## src/rtl/ppc_types.sv

```systemverilog
// Shared load/store types, access-size encodings and the combinational
// helpers used for byte-lane steering and load-result formatting.
// Lane k is the big-endian byte k of a 32-bit word, i.e. data bits
// [31-8k -: 8]; enable vectors carry lane 0 in bit 3 and lane 3 in bit 0.
package ppc_types;

    localparam logic [1:0] LSU_BYTE = 2'd0;
    localparam logic [1:0] LSU_HALF = 2'd1;
    localparam logic [1:0] LSU_WORD = 2'd3;

    typedef struct packed {
        logic [1:0] word_size;
        logic       sign_extend;
        logic       byte_reverse;
    } lsu_control_t;

    typedef struct packed {
        logic [1:0] offset;
        logic [1:0] size;
        logic       sign_extend;
        logic       byte_reverse;
    } lsu_track_t;

    function automatic logic [31:0] lsu_bswap(input logic [31:0] w);
        return {w[7:0], w[15:8], w[23:16], w[31:24]};
    endfunction

    // Size 2 is not a legal encoding, so it is always reported as misaligned.
    function automatic logic lsu_misaligned(input logic [1:0] size, input logic [1:0] offset);
        logic mis;
        case (size)
            LSU_BYTE: mis = 1'b0;
            LSU_HALF: mis = (offset == 2'd3);
            LSU_WORD: mis = (offset != 2'd0);
            default:  mis = 1'b1;
        endcase
        return mis;
    endfunction

    function automatic logic [3:0] lsu_lanes(input logic [1:0] size, input logic [1:0] offset);
        logic [3:0] lanes;
        case (size)
            LSU_BYTE: lanes = 4'b1000 >> offset;
            LSU_HALF: lanes = 4'b1100 >> offset;
            LSU_WORD: lanes = 4'b1111;
            default:  lanes = 4'b0000;
        endcase
        return lanes;
    endfunction

    // Places the low-order bytes of src MSB-first starting at lane offset.
    function automatic logic [31:0] lsu_steer(input logic [31:0] src, input logic [1:0] size,
                                              input logic [1:0] offset, input logic brev);
        logic [31:0] placed;
        logic [15:0] half;
        logic [4:0]  shamt;
        shamt = {offset, 3'b000};
        half  = brev ? {src[7:0], src[15:8]} : src[15:0];
        case (size)
            LSU_BYTE: placed = {src[7:0], 24'h0} >> shamt;
            LSU_HALF: placed = {half, 16'h0} >> shamt;
            LSU_WORD: placed = brev ? lsu_bswap(src) : src;
            default:  placed = 32'h0;
        endcase
        return placed;
    endfunction

    // Left-aligns the addressed lanes, optionally reverses them, then
    // right-justifies and extends to a full register value.
    function automatic logic [31:0] lsu_format(input logic [31:0] word, input lsu_track_t t);
        logic [31:0] aligned;
        logic [7:0]  b;
        logic [15:0] h;
        logic [31:0] res;
        aligned = word << {t.offset, 3'b000};
        b = aligned[31:24];
        h = t.byte_reverse ? {aligned[23:16], aligned[31:24]} : aligned[31:16];
        case (t.size)
            LSU_BYTE: res = {{24{t.sign_extend & b[7]}}, b};
            LSU_HALF: res = {{16{t.sign_extend & h[15]}}, h};
            default:  res = t.byte_reverse ? lsu_bswap(aligned) : aligned;
        endcase
        return res;
    endfunction

endpackage

```

## src/rtl/lsu_tracking_fifo.sv

```systemverilog
// In-order tracking FIFO holding the formatting info of outstanding loads.
// Works for any DEPTH >= 2; pointers wrap explicitly at DEPTH-1.
module lsu_tracking_fifo
    import ppc_types::*;
#(
    parameter int DEPTH = 4
) (
    input  logic                         clk,
    input  logic                         rst,
    input  logic                         push,
    input  lsu_track_t                   push_data,
    input  logic                         pop,
    output lsu_track_t                   head,
    output logic                         full,
    output logic                         empty,
    output logic [$clog2(DEPTH+1)-1:0]   count
);

    localparam int PTR_W = $clog2(DEPTH);
    localparam int CNT_W = $clog2(DEPTH+1);
    localparam logic [PTR_W-1:0] LAST = PTR_W'(DEPTH - 1);

    lsu_track_t             entries_q [DEPTH];
    logic [PTR_W-1:0]       wr_ptr_q;
    logic [PTR_W-1:0]       rd_ptr_q;
    logic [CNT_W-1:0]       count_q;
    logic                   push_ok;
    logic                   pop_ok;

    assign full    = (count_q == CNT_W'(DEPTH));
    assign empty   = (count_q == '0);
    assign count   = count_q;
    assign head    = entries_q[rd_ptr_q];
    assign push_ok = push && !full;
    assign pop_ok  = pop && !empty;

    // Pointer and occupancy bookkeeping; push and pop together leave count unchanged.
    always_ff @(posedge clk) begin
        if (rst) begin
            wr_ptr_q <= '0;
            rd_ptr_q <= '0;
            count_q  <= '0;
        end else begin
            if (push_ok) begin
                wr_ptr_q <= (wr_ptr_q == LAST) ? '0 : wr_ptr_q + 1'b1;
            end
            if (pop_ok) begin
                rd_ptr_q <= (rd_ptr_q == LAST) ? '0 : rd_ptr_q + 1'b1;
            end
            case ({push_ok, pop_ok})
                2'b10:   count_q <= count_q + 1'b1;
                2'b01:   count_q <= count_q - 1'b1;
                default: count_q <= count_q;
            endcase
        end
    end

    // Entry storage needs no reset; only slots between the pointers are ever read.
    always_ff @(posedge clk) begin
        if (push_ok) begin
            entries_q[wr_ptr_q] <= push_data;
        end
    end

endmodule

```

## src/rtl/lsu_aligned_ppc.sv

```systemverilog
// Two-stage load/store unit: stage 0 captures the issued op, stage 1 holds
// the effective address, lane enables and steered store data until the data
// cache accepts it. Misaligned ops are dropped with an exception pulse, and
// load responses are formatted using the in-order tracking FIFO.
module lsu_aligned_ppc
    import ppc_types::*;
#(
    parameter int RS_ID_WIDTH = 5,
    parameter int DEPTH       = 4
) (
    input  logic                   clk,
    input  logic                   rst,
    input  logic                   input_valid,
    output logic                   input_ready,
    input  logic [RS_ID_WIDTH-1:0] rs_id_in,
    input  logic [4:0]             result_reg_addr_in,
    input  logic [31:0]            op1,
    input  logic [31:0]            op2,
    input  logic [31:0]            source,
    input  logic                   store,
    input  lsu_control_t           control,
    output logic                   to_mem_valid,
    input  logic                   to_mem_ready,
    output logic [RS_ID_WIDTH-1:0] to_mem_rs_id,
    output logic [4:0]             to_mem_reg_addr,
    output logic [31:0]            mem_address,
    output logic [3:0]             mem_write_en,
    output logic [3:0]             mem_read_en,
    output logic [31:0]            mem_write_data,
    input  logic                   from_mem_valid,
    output logic                   from_mem_ready,
    input  logic [RS_ID_WIDTH-1:0] from_mem_rs_id,
    input  logic [4:0]             from_mem_reg_addr,
    input  logic [31:0]            mem_read_data,
    output logic                   output_valid,
    input  logic                   output_ready,
    output logic [RS_ID_WIDTH-1:0] rs_id_out,
    output logic [4:0]             result_reg_addr_out,
    output logic [31:0]            result,
    output logic                   exc_valid,
    output logic [RS_ID_WIDTH-1:0] exc_rs_id,
    output logic [31:0]            exc_address
);

    localparam int CNT_W = $clog2(DEPTH+1);

    logic                   v0_q;
    logic [RS_ID_WIDTH-1:0] rs_id0_q;
    logic [4:0]             reg0_q;
    logic [31:0]            op1_0_q;
    logic [31:0]            op2_0_q;
    logic [31:0]            src0_q;
    logic                   store0_q;
    lsu_control_t           ctrl0_q;

    logic                   v1_q;
    logic [RS_ID_WIDTH-1:0] rs_id1_q;
    logic [4:0]             reg1_q;
    logic [31:0]            ea1_q;
    logic                   store1_q;
    logic                   mis1_q;
    lsu_track_t             track1_q;
    logic [3:0]             wen1_q;
    logic [3:0]             ren1_q;
    logic [31:0]            wdata1_q;

    logic                   exc_valid_q;
    logic [RS_ID_WIDTH-1:0] exc_rs_id_q;
    logic [31:0]            exc_address_q;

    logic [31:0]            ea_d;
    logic                   mis_d;
    logic [3:0]             lanes_d;
    logic [31:0]            wdata_d;
    lsu_track_t             track_d;

    logic                   fifo_full;
    logic                   fifo_empty;
    logic [CNT_W-1:0]       fifo_count;
    lsu_track_t             fifo_head;
    logic                   accepted;
    logic                   en0;
    logic                   en1;
    logic                   push;
    logic                   pop;

    assign ea_d    = op1_0_q + op2_0_q;
    assign mis_d   = lsu_misaligned(ctrl0_q.word_size, ea_d[1:0]);
    assign lanes_d = mis_d ? 4'b0000 : lsu_lanes(ctrl0_q.word_size, ea_d[1:0]);
    assign wdata_d = (store0_q && !mis_d)
                   ? lsu_steer(src0_q, ctrl0_q.word_size, ea_d[1:0], ctrl0_q.byte_reverse)
                   : 32'h0;
    assign track_d = '{offset:       ea_d[1:0],
                       size:         ctrl0_q.word_size,
                       sign_extend:  ctrl0_q.sign_extend,
                       byte_reverse: ctrl0_q.byte_reverse};

    // A load waits while the FIFO is full, even if a response frees a slot this cycle.
    assign to_mem_valid = v1_q && !mis1_q && (store1_q || !fifo_full);
    assign accepted     = to_mem_valid && to_mem_ready;
    assign en1          = (!v1_q && v0_q) || (v1_q && (accepted || mis1_q));
    assign en0          = !v0_q || en1;
    assign input_ready  = en0;
    assign push         = accepted && !store1_q;
    assign pop          = from_mem_valid && output_ready;

    assign to_mem_rs_id    = rs_id1_q;
    assign to_mem_reg_addr = reg1_q;
    assign mem_address     = {ea1_q[31:2], 2'b00};
    assign mem_write_en    = wen1_q;
    assign mem_read_en     = ren1_q;
    assign mem_write_data  = wdata1_q;

    assign from_mem_ready      = output_ready;
    assign output_valid        = from_mem_valid;
    assign rs_id_out           = from_mem_rs_id;
    assign result_reg_addr_out = from_mem_reg_addr;
    assign result              = lsu_format(mem_read_data, fifo_head);

    assign exc_valid   = exc_valid_q;
    assign exc_rs_id   = exc_rs_id_q;
    assign exc_address = exc_address_q;

    // Stage 0: capture the issued op whenever the stage is free or moving on.
    always_ff @(posedge clk) begin
        if (rst) begin
            v0_q     <= 1'b0;
            rs_id0_q <= '0;
            reg0_q   <= '0;
            op1_0_q  <= '0;
            op2_0_q  <= '0;
            src0_q   <= '0;
            store0_q <= 1'b0;
            ctrl0_q  <= '0;
        end else if (en0) begin
            v0_q     <= input_valid;
            rs_id0_q <= rs_id_in;
            reg0_q   <= result_reg_addr_in;
            op1_0_q  <= op1;
            op2_0_q  <= op2;
            src0_q   <= source;
            store0_q <= store;
            ctrl0_q  <= control;
        end
    end

    // Stage 1: register EA, alignment verdict, lane enables and steered data.
    always_ff @(posedge clk) begin
        if (rst) begin
            v1_q     <= 1'b0;
            rs_id1_q <= '0;
            reg1_q   <= '0;
            ea1_q    <= '0;
            store1_q <= 1'b0;
            mis1_q   <= 1'b0;
            track1_q <= '0;
            wen1_q   <= '0;
            ren1_q   <= '0;
            wdata1_q <= '0;
        end else if (en1) begin
            v1_q     <= v0_q;
            rs_id1_q <= rs_id0_q;
            reg1_q   <= reg0_q;
            ea1_q    <= ea_d;
            store1_q <= store0_q;
            mis1_q   <= mis_d;
            track1_q <= track_d;
            wen1_q   <= store0_q ? lanes_d : 4'b0000;
            ren1_q   <= store0_q ? 4'b0000 : lanes_d;
            wdata1_q <= wdata_d;
        end
    end

    // One-cycle alignment exception raised as a misaligned op leaves stage 1.
    always_ff @(posedge clk) begin
        if (rst) begin
            exc_valid_q   <= 1'b0;
            exc_rs_id_q   <= '0;
            exc_address_q <= '0;
        end else begin
            exc_valid_q <= v1_q && mis1_q;
            if (v1_q && mis1_q) begin
                exc_rs_id_q   <= rs_id1_q;
                exc_address_q <= ea1_q;
            end
        end
    end

    lsu_tracking_fifo #(
        .DEPTH(DEPTH)
    ) u_fifo (
        .clk       (clk),
        .rst       (rst),
        .push      (push),
        .push_data (track1_q),
        .pop       (pop),
        .head      (fifo_head),
        .full      (fifo_full),
        .empty     (fifo_empty),
        .count     (fifo_count)
    );

    // Memory must only answer loads that are actually outstanding.
    assert property (@(posedge clk) disable iff (rst) pop |-> !fifo_empty);

    // Occupancy can never exceed the configured depth.
    assert property (@(posedge clk) disable iff (rst) fifo_count <= CNT_W'(DEPTH));

endmodule

```

## config.mk

```make
export PLATFORM = asap7
export DESIGN_NAME = lsu_aligned_ppc
export DESIGN_NICKNAME = d
export VERILOG_FILES = /design/src/rtl/ppc_types.sv /design/src/rtl/lsu_tracking_fifo.sv /design/src/rtl/lsu_aligned_ppc.sv
export SDC_FILE = /design/constraint.sdc
export NUM_CORES = 1
export LEC_CHECK = 0
export BUFFER_PORTS_ARGS = -buffer_cell BUFx2_ASAP7_75t_R
export CORE_MARGIN = 1
export CORE_UTILIZATION = 52
export CORNER = TC
export DETAILED_ROUTE_END_ITERATION = 10
export PLACE_DENSITY = 0.8
export SLEW_MARGIN = 40
export SYNTH_ARGS = -nofsm -noshare
export SYNTH_HDL_FRONTEND = slang
export SYNTH_SLANG_ARGS = --single-unit
```

## constraint.sdc

```tcl
# times in ps, capacitances in fF
create_clock -name clk -period 330 [get_ports clk]
set_clock_uncertainty 5 [all_clocks]
set_input_delay 16.5 -clock clk [delete_from_list [all_inputs] [get_ports clk]]
set_output_delay 16.5 -clock clk [all_outputs]
set_load 3 [all_outputs]
```

Word-level counts from Yosys, hierarchy flattened
Memories as Yosys holds them, arrays and structs flattened. A register that Yosys moved wholly into a read port is not among the register bits. Index checks and enable logic that the tools add are counted. W data, S select, Z words.

Flip-flop bits (word level): 248. Bits in latches: 0. Bits in writable memories: 24. Memory bits (read-only): 0. Bits of input ports: 159. Output and inout bits: 166. Memories: 1.

Memory list: u_fifo.entries_q (depth 4, width 6, rd ports 1, clocked after memory_dff 1, wr ports 1, line lsu_tracking_fifo.sv:23) `lsu_track_t entries_q [DEPTH];`.

Add/subtract/negate cells: 5. $mul: 0. Divide/modulo/power cells: 0. Magnitude comparators: 0. Equal/unequal tests: 9. Shift operators: 5. Mux-type cells: 19. Bitwise operators: 2. Reductions and logical operators: 27.

Operators with widths (number): $mux W32 (3); $pmux W32 S3 (1); $pmux W32 S2 (1); $shr A32 B5 Y32 (2); $add A32 B32 Y32 (1); $mux W16 (2); $shl A32 B5 Y32 (1); $mux W4 (3); $pmux W4 S3 (1); $logic_and A1 B1 Y1 (11); $eq A2 B2 Y1 const B (5); $mux W2 (4); $shr A4 B2 Y4 const A (2); $logic_not A1 Y1 (7); $eq A2 B1 Y1 const B (3); $pmux W3 S2 (1); $add A2 B1 Y2 const B (2); $logic_not A2 Y1 (2); $logic_or A1 B1 Y1 (4); $reduce_bool A2 Y1 (2); $add A3 B1 Y3 const B (1); $eq A3 B3 Y1 const B (1); $logic_not A3 Y1 (1); $pmux W1 S3 (1); 3 further kinds (5).

Depth between registers and ports, before layout
Gate-level depths: netlist of the first run.

Word-level depth: 9. Depth in mapped cells: 11. Gate-level depth less buffers: 9.

Cells and area by module
Synthesis of the first run repeated with hierarchy kept, for this count alone.

Cell total of the unflattened synthesis: 2003. Area total of the unflattened synthesis: 246.285 um^2.

By module, submodules not included: lsu_aligned_ppc (instances 1, cells an instance 1817, area each 222.710 um^2); lsu_tracking_fifo (instances 1, cells an instance 186, area each 23.576 um^2).

Least setup slack after synthesis of the first run
OpenSTA, ideal clock, no wires.

Path type: register to register. Start: register op1_0_q[0]. End: register wdata1_q[10], in the netlist mem_write_data[10]. Library setup time: 20.6 ps. Arrival time: 347.2 ps. Required time: 304.4 ps. Slack: -42.8 ps. Stages on the path, launching flop included: 11. Clock period less this slack: 372.8 ps. Path through: DFFHQNx1 > OR2x2 > FAx1 > BUFx2 > OR4x1 > OA22x2 > BUFx2 > OAI22x1 > AO21x1 > AOI22x1 > NOR2x1.

Cells in the longest elaborated chain, start to end: 6. Elaborated cells on any way between the ends: 10. Classes of those cells: 1 x add/sub; 1 x eq/ne; 2 x shift; 3 x mux; 3 x reduce/logical.

Ends and longest elaborated chain: start: declaration (line lsu_aligned_ppc.sv:50) `logic [31:0] op1_0_q;`; start signal: assignment (line lsu_aligned_ppc.sv:139) `op1_0_q <= op1;`; $add A32 B32 Y32 (*) (line lsu_aligned_ppc.sv:87) `assign ea_d = op1_0_q + op2_0_q;`; via ea_d[1] (line lsu_aligned_ppc.sv:71) `logic [31:0] ea_d;`; branches (longest 4 deep; another with $shr A32 B5 Y32); $mux W32 (*) (line lsu_aligned_ppc.sv:91) `? lsu_steer(src0_q, ctrl0_q.word_size, ea_d[1:0], ctrl0_q.byte_reverse)`; end signal: assignment (line lsu_aligned_ppc.sv:170) `wdata1_q <= wdata_d;`; end: declaration (line lsu_aligned_ppc.sv:65) `logic [31:0] wdata1_q;`.

Mark *: on every way through the listed nets, which the timed path passes. A chain may end at the register's enable or synchronous reset.

==> impl_metrics.toml, run 1 <==
[timing]
hold_viol = 0
rsz0062_at_grt = "true"
tns_ps = -3774
min_period_over_period = 1.36
finalSetupViolCount = 68
worst_slack_ps = -119
fin_hold_ws_ps = 0.243
slew_viol_final = 0
worst_pin_slew_ps = 161
clock.fmax_mhz = 2230
fin_crit_ps = 449
maxSlewHeadroom = 0.496

[placement]
numPortBuffers = 302
gp_congestion = 0.613
dp_hpwl_um = 4690

[routing]
wl_m4_um = 849
drc = 0
drtAntennaViolNets = 0
drt_pre_antenna_iters = 4
drt_iter0_markers = 678
totalWireLength_um = 6680
wire_per_inst_um = 2.43
via_per_inst = 7.74
m2Wirelength_um = 2400
route.m3.wl_um = 3210
vias = 21300

[logic_synthesis]
synthTopCellsByArea = "DFFHQNx1 (33%), OA211x2 (10%), NAND2x1 (8.2%)"
ys_seq_area_frac = 0.333
async_flop_share = 0
synth_warnings = 1
netlist_instances = 1889
synthDistinctLibCells = 48
yosysTopAreaCellShare = 0.333
syn_avg_cell_area_um2 = 0.126
ys_seq_elements = 272
synth_top_area_cell = "DFFHQNx1"
ys.flop_type = "DFFHQNx1"
syn_area_um2 = 238

[floorplan]
io_pins = 325
die_area_um2 = 547
die_height_um = 23.4
row_count = 78
die_w_um = 23.4
initial_utilization = 0.530
core_um2 = 449

[pwr]
ir_worst_vdd_v = 0.0118
switching_share = 0.325
p_leak_nw = 310
switching_power_mw = 1.12
p_clk_frac = 0.227
p_int_mw = 2.32
combPwrFrac = 0.444
p_seq_frac = 0.329
power.density_nw_per_um2 = 11100

[worst_setup_path]
startpoint_type = "flop"
critPathKind = "flop to output port"
worstPathArrival_ps = 428
worst_setup_path_end_kind = "output port"
required_ps = 309
crit_fanout = 8

[cts]
cts_buffer_depth = 3
cts_tree = "done"
insertion_delay_ps = 92
clk_pin_slew_ps = 19
cts_root_buffer = "BUFx8"
cts_max_level = 1
cts_made_buffers = 17
cts.sinks = 272

[layout]
syn_to_final_growth_pct = 29.9
fill_cells = 2097
antenna_cells = 0
finalNetCount = 2746
drive_gt1_frac = 0.573
final_util = 0.688

[global_route]
grt_first_pass_wirelength_um = 9990
grt_pass1_vias = 18900
grt-ovfl-total = 0
grt_max_degree = 76
grt_usage = 0.137

[outcome]
status = "finished with violations"
violations = "setup timing"

[hold_path]
worstHoldPathType = "input pin to flop"

[job]
drv_cap = 0
## worst paths after layout
path | from | end | depth (start not counted) | slack (ps)
worst max-delay path | flop | result[19] | 9 | -119
worst min-delay path | op1[14] | op1_0_q[14] | 5 | 0.2
worst max register to register | op1_0_q[0] | ea1_q[22] | 10 | -15
worst min register to register | u_fifo.entries_q[2][3] | u_fifo.entries_q[2][3] | 1 | 48
## repair_timing
item                                   in CTS  in global routing
resized for setup                          81                 65
setup endpoints to repair                  95                159
hold buffers                              340                  0
endpoints found under the hold margin     117                  0
pin swaps                                  72                 37
setup buffers                              24                  9
gates cloned                                7                  7
## Yosys cell counts, types with 11 or more instances
| cell | instances |
|---|---|
| MAJx2 | 19 |
| AO22x1 | 34 |
| OA211x2 | 208 |
| BUFx2 | 160 |
| AO32x1 | 34 |
| AOI22x1 | 14 |
| AOI21x1 | 23 |
| NOR2x1 | 46 |
| AOI211x1 | 13 |
| INVx1 | 183 |
| AO21x1 | 90 |
| AO211x2 | 11 |
| NAND2x1 | 224 |
| OA21x2 | 73 |
| XNOR2x2 | 24 |
| AND4x1 | 11 |
| OAI22x1 | 25 |
| DFFHQNx1 | 272 |
| AO222x2 | 15 |
| OR2x2 | 37 |
| AO221x1 | 18 |
| AND3x1 | 39 |
| OAI21x1 | 24 |
| BUFx3 | 11 |
| OR3x1 | 65 |
| XOR2x2 | 33 |
| AND2x2 | 105 |
## power groups by stage
stage               Combinational (mW)  Clock (mW)  Sequential [mW]
floorplan                        0.978           0             1.15
global placement                  1.25           0             1.16
detailed placement                1.26           0             1.16
CTS                               1.46       0.779             1.13
global route                      1.57       0.810             1.13
finish                            1.53       0.781             1.13
## cells in the final DEF (no fill, tap or decap), types with 23 or more instances in the layout
cell type,instances
BUFx2,613
DFFHQNx1,269
NAND2x1,219
OA211x2,209
INVx1,179
BUFx3,160
AND2x2,100
AO21x1,81
OA21x2,73
OR3x1,64
BUFx6f,62
NOR2x1,43
AND3x1,36
OR2x2,35
AO32x1,34
XOR2x2,33
OAI22x1,25
OAI21x1,24
AO22x1,24
XNOR2x2,24
AOI21x1,23
## cell type report
| cell class | instances | area [um2] | share of cell area |
|---|---|---|---|
| tap | 156 | 4.55 | 0.0147 |
| multi-input combinational | 1251 | 138 | 0.447 |
| timing repair buffer | 857 | 71.9 | 0.233 |
| clock buffer | 24 | 6.52 | 0.0211 |
| clock inverter | 4 | 0.394 | 0.00127 |
| tie | 2 | 0.0875 | 0.000283 |
| sequential | 272 | 79.4 | 0.257 |
| inverter | 185 | 8.27 | 0.0267 |
## worst max-delay path, stage by stage (launching register included)
cell	delay, ps
DFFHQNx1	60
BUFx6f	28
NAND2x1	11
OA211x2	42
NOR2x2	23
AND3x2	26
OR4x1	40
OA211x2	53
AO21x2	31
BUFx2	24
## registers in the layout, indices dropped and copies added (netlist names), 24 cells and up, named ones only
signal / count
ea1_q: 32
exc_address: 32
mem_write_data: 32
op1_0_q: 32
op2_0_q: 32
src0_q: 32
u_fifo.entries_q: 24
## kinds of logic (layout without fill, tap and decap cells)
logic type                 Yosys count  count (layout)  share of synthesized area
buffers and inverters              366            1070                     0.0940
adders and majority gates           20              20                     0.0113
DFF                                272             272                      0.333
and+or+nand+nor                    561             561                      0.213
xor gates and xnor gates            57              57                     0.0384
AOI/OAI and AO/OA                  612             613                      0.310
other                                1               2                   0.000184
## stage by stage
stage          cells  power [mW]  worst slack [ps]  area [um2]
2_1_floorplan   1890        2.13             -25.3         239
3_3_place_gp    2337        2.40             -28.2         268
3_5_place_dp    2337        2.42             -33.7         268
4_1_cts         2736        3.37              -118         305
5_1_grt         2751        3.51              -130         309
6_report        2751        3.44              -119         309
## routing by layer
| metal | vias to the layer above | part of all wire | track usage |
|---|---|---|---|
| M1 | 8004 | - | - |
| M5 | 10 | 0.032 | 0.0284 |
| M6 | 2 | 0.00075 | 0.000335 |
| M2 | 11200 | 0.36 | 0.329 |
| M3 | 1833 | 0.48 | 0.275 |
| M7 | - | 0 | 0 |
| M4 | 238 | 0.13 | 0.0339 |
No activity file was read; power rests on OpenSTA's default activity.
==> run 2: changes to the inputs <==
Settings changed: CORE_UTILIZATION 52 to 55, PLACE_DENSITY 0.8 to 0.81.
Clock period 330 ps to 560 ps, I/O delays scaled along.
==> run 2 against run 1 <==
Against the previous run:
- the run now ends clean
- clock power fell by 39%
- die area is 5.0% lower
- combinational power shrank 53%
- wire length decreased by 5.9%
- critical endpoint is now result[0]
- via count down 4.0%
==> impl_metrics.toml, run 2 (synthesis results as in run 1) <==
[routing]
drt_iter0_markers = 649
via_per_inst = 7.80
totalWireLength_um = 6290
drt_pre_antenna_iters = 4
wire_per_inst_um = 2.40
vias = 20500
drtAntennaViolNets = 0
drc = 0

[placement]
gp_congestion = 0.601
dp_hpwl_um = 4430
dp_slack_ps = 104
numPortBuffers = 302
dp.cells = 2187

[worst_setup_path]
r2r_slack_ps = 113
crit_fanout = 24
required_ps = 527
critPathKind = "flop to output port"
startpoint_type = "flop"
worstPathArrival_ps = 515
worst_setup_path_end_kind = "output port"

[pwr]
p_clk_frac = 0.256
combPwrFrac = 0.386
p_int_mw = 1.25
switching_share = 0.332
power.density_nw_per_um2 = 6490
p_seq_frac = 0.359
p_leak_nw = 269
switching_power_mw = 0.623
ir_worst_vdd_v = 0.00498

[floorplan]
row_count = 76
io_pins = 325
die_w_um = 22.8
die_area_um2 = 520
die_height_um = 22.8
initial_utilization = 0.559
core_um2 = 426

[cts]
cts_made_buffers = 35
cts_max_level = 2
clk_pin_slew_ps = 17
cts.sinks = 272
cts_root_buffer = "BUFx4"
cts_buffer_depth = 3
cts_tree = "done"
insertion_delay_ps = 99

[timing]
worst_slack_ps = 12.3
worst_pin_slew_ps = 179
fin_crit_ps = 548
tns_ps = 0
hold_viol = 0
clock.fmax_mhz = 1830
rsz0062_at_grt = "false"
maxSlewHeadroom = 0.440
min_period_over_period = 0.978
slew_viol_final = 0
fin_hold_ws_ps = 4.70
finalSetupViolCount = 0

[layout]
final_util = 0.679
antenna_cells = 0
syn_to_final_growth_pct = 21.5
drive_gt1_frac = 0.536
layout_common_cells = "BUFx2 (676), DFFHQNx1 (270), NAND2x1 (224)"
finalNetCount = 2605
stdcell_count = 2622
final_common_cell = "BUFx2"

[outcome]
status = "finished clean"

[global_route]
grt_pass1_vias = 18200
grt-ovfl-total = 0
grt_usage = 0.138
grt_max_degree = 100
grt_first_pass_wirelength_um = 9510

[job]
drv_cap = 0

[hold_path]
worstHoldPathType = "input pin to flop"
[run 2: final timing paths]
| check | start | endpoint | cells after the start |
|---|---|---|---|
| worst max-delay path | flop | result[0] | 8 |
| worst min register to register | u_fifo.entries_q[1][4] | u_fifo.entries_q[1][4] | 1 |
| worst max register to register | u_fifo.count[0] | op2_0_q[21] | 8 |
| worst min-delay path | output_ready | flop | 5 |
[run 2: metrics by stage]
step,cell area [um2],total power [mW]
floorplan,238,1.24
global placement,253,1.34
detailed placement,253,1.35
CTS,286,1.86
global route,289,1.92
finish,289,1.88
[run 2: area by class of cell]
class | count | area, um2
tie cells | 2 | 0.0875
clock buffers | 58 | 8.14
flip-flops and latches | 272 | 79.3
multi-input cells | 1250 | 136
well taps | 152 | 4.43
repair buffers | 699 | 52.3
clock inverters | 4 | 0.292
fillers | 2005 | 136
inverters | 185 | 8.21
[run 2: worst max-delay path: stages (launching register included)]
cell and delay [ps]:
DFFHQNx1 82, INVx3 23, OA211x2 68, NOR2x1 34
BUFx3 48, AND3x1 53, AND2x2 42, AO222x2 32
BUFx2 24
[run 2: what timing repair did]
item                                   4_1_cts  5_1_grt
resized for setup                            1        0
setup buffers                                0        6
setup endpoints to repair                   12       17
endpoints found under the hold margin      114       26
hold buffers                               339       26
pin swaps                                    0        1
[run 2: power groups by stage]
stage / sequential (mW) / combinational, mW / clock (mW)
after floorplan: 0.679 / 0.561 / 0
after global placement: 0.689 / 0.655 / 0
after detailed placement: 0.690 / 0.662 / 0
after CTS: 0.673 / 0.704 / 0.480
after global routing: 0.675 / 0.747 / 0.502
final: 0.673 / 0.723 / 0.480
[run 2: metal layers]
layer  routed length (um)  GRT usage  vias up
M5                    207     0.0319       10
M1                      -          -     7736
M6                      1   0.000354        0
M7                      0          0        -
M2                   2280      0.323    10900
M3                   2970      0.271     1588
M4                    826     0.0476      239
==> run 3: changes to the inputs <==
Settings changed: CORE_UTILIZATION 55 to 60, PLACE_DENSITY 0.81 to 0.87.
==> run 3 against run 2 <==
Against the previous run:
- non-clock buffer count down 5
- design area down 0.16%
- first-iteration DRC count down 6.3%
- via count up 1.5%
- sequential share of layout area about the same
- clock power up 8.1%
- worst hold slack better by 1.4 ps
- highest routed layer unchanged
==> impl_metrics.toml, run 3 (synthesis results as in run 1) <==
[outcome]
status = "finished clean"

[floorplan]
initial_utilization = 0.608
die_height_um = 21.9
core_um2 = 392
die_area_um2 = 480
row_count = 73
die_w_um = 21.9
io_pins = 325

[worst_setup_path]
required_ps = 527
worst_setup_path_end_kind = "output port"
crit_fanout = 17
worstPathArrival_ps = 507
startpoint_type = "flop"
critPathKind = "flop to output port"

[layout]
final_common_cell = "BUFx2"
stdcell_count = 2610
multi_input_area_um2 = 136
fill_cells = 1638
syn_to_final_growth_pct = 21.3
antenna_cells = 0
layout_common_cells = "BUFx2 (677), DFFHQNx1 (270), NAND2x1 (224)"
regArea_um2 = 79.3
finalNetCount = 2599
drive_gt1_frac = 0.535

[routing]
m2Wirelength_um = 2110
drt_pre_antenna_iters = 4
route.m3.wl_um = 2990
highest_layer = "M6"
vias = 20800
totalWireLength_um = 6270
via_per_inst = 7.96
drt_iter0_markers = 608
drc = 0
wl_m4_um = 958
drtAntennaViolNets = 0
wire_per_inst_um = 2.40

[hold_path]
worstHoldPathType = "input pin to flop"

[timing]
hold_viol = 0
slew_viol_final = 0
fin_crit_ps = 540
worst_pin_slew_ps = 193
min_period_over_period = 0.965
clock.fmax_mhz = 1850
finalSetupViolCount = 0
maxSlewHeadroom = 0.397
rsz0062_at_grt = "false"
tns_ps = 0
fin_hold_ws_ps = 6.06

[cts]
cts.sinks = 272
cts_max_level = 2
cts_buffer_depth = 3
clk_pin_slew_ps = 16
cts_made_buffers = 34
cts_tree = "done"
cts_root_buffer = "BUFx4"
insertion_delay_ps = 101

[placement]
gp_congestion = 0.608
dp_hpwl_um = 4250
dp.cells = 2180
numPortBuffers = 302

[global_route]
grt-ovfl-total = 0
grt_max_degree = 105
grt_usage = 0.149
grt_pass1_vias = 18500
grt_first_pass_wirelength_um = 9430

[pwr]
p_leak_nw = 267
power.density_nw_per_um2 = 6640
power.total_mw = 1.92
ir_worst_vdd_v = 0.00377

[job]
drv_cap = 0
## run 3: layout make-up
class | count | area share
multi-input combinational | 1250 | 0.472
inverter | 185 | 0.0284
tap | 146 | 0.0147
timing repair buffer | 694 | 0.178
clock inverter | 3 | 0.000758
tie | 2 | 0.000303
clock buffer | 58 | 0.0311
sequential | 272 | 0.275
## run 3: stage by stage
stage | setup slack (ps) | instance area, um2 | util
finish | 19.7 | 289 | 0.737
global placement | 113 | 252 | 0.645
detailed placement | 107 | 252 | 0.645
floorplan | 187 | 238 | -
CTS | 9.92 | 287 | 0.732
global route | 0.263 | 289 | 0.737
## run 3: worst paths after layout
kind / slack, ps / start / end / cells past startpoint
setup / recovery: 20 / flop / result[29] / 8
hold / removal: 6 / from_mem_valid / flop / 5
setup reg to reg: 128 / u_fifo.count[0] / op1_0_q[29] / 8
hold reg to reg: 49 / u_fifo.entries_q[2][1] / u_fifo.entries_q[2][1] / 1
## run 3: where the power goes
group / leakage, nW / total [mW] / switching (mW) / internal (mW)
Clock: 12.3 / 0.519 / 0.216 / 0.304
Combinational: 194 / 0.723 / 0.362 / 0.361
Sequential: 61.0 / 0.674 / 0.0467 / 0.627
Total: 267 / 1.92 / 0.624 / 1.29
## run 3: routing by layer
metal	up-vias	track usage
M4	284	0.0451
M2	10800	0.350
M6	0	0.000519
M5	8	0.0371
M7	-	0
M1	7724	-
M3	1917	0.297
## run 3: timing repair
| action | CTS | global route |
|---|---|---|
| setup buffers | 0 | 5 |
| gates cloned | 0 | 0 |
| setup endpoints to repair | 10 | 16 |
| resized for setup | 1 | 0 |
| hold endpoints to repair | 117 | 22 |
| hold buffers | 342 | 22 |
| pin swaps | 0 | 1 |
## run 3: worst max-delay path: stages, from the launching register on
cell and delay (ps):
DFFHQNx2 89, AND2x2 37, AO211x2 46, AND2x2 50
AO21x1 36, OA21x2 32, OA211x2 55, AO21x2 35
BUFx2 24
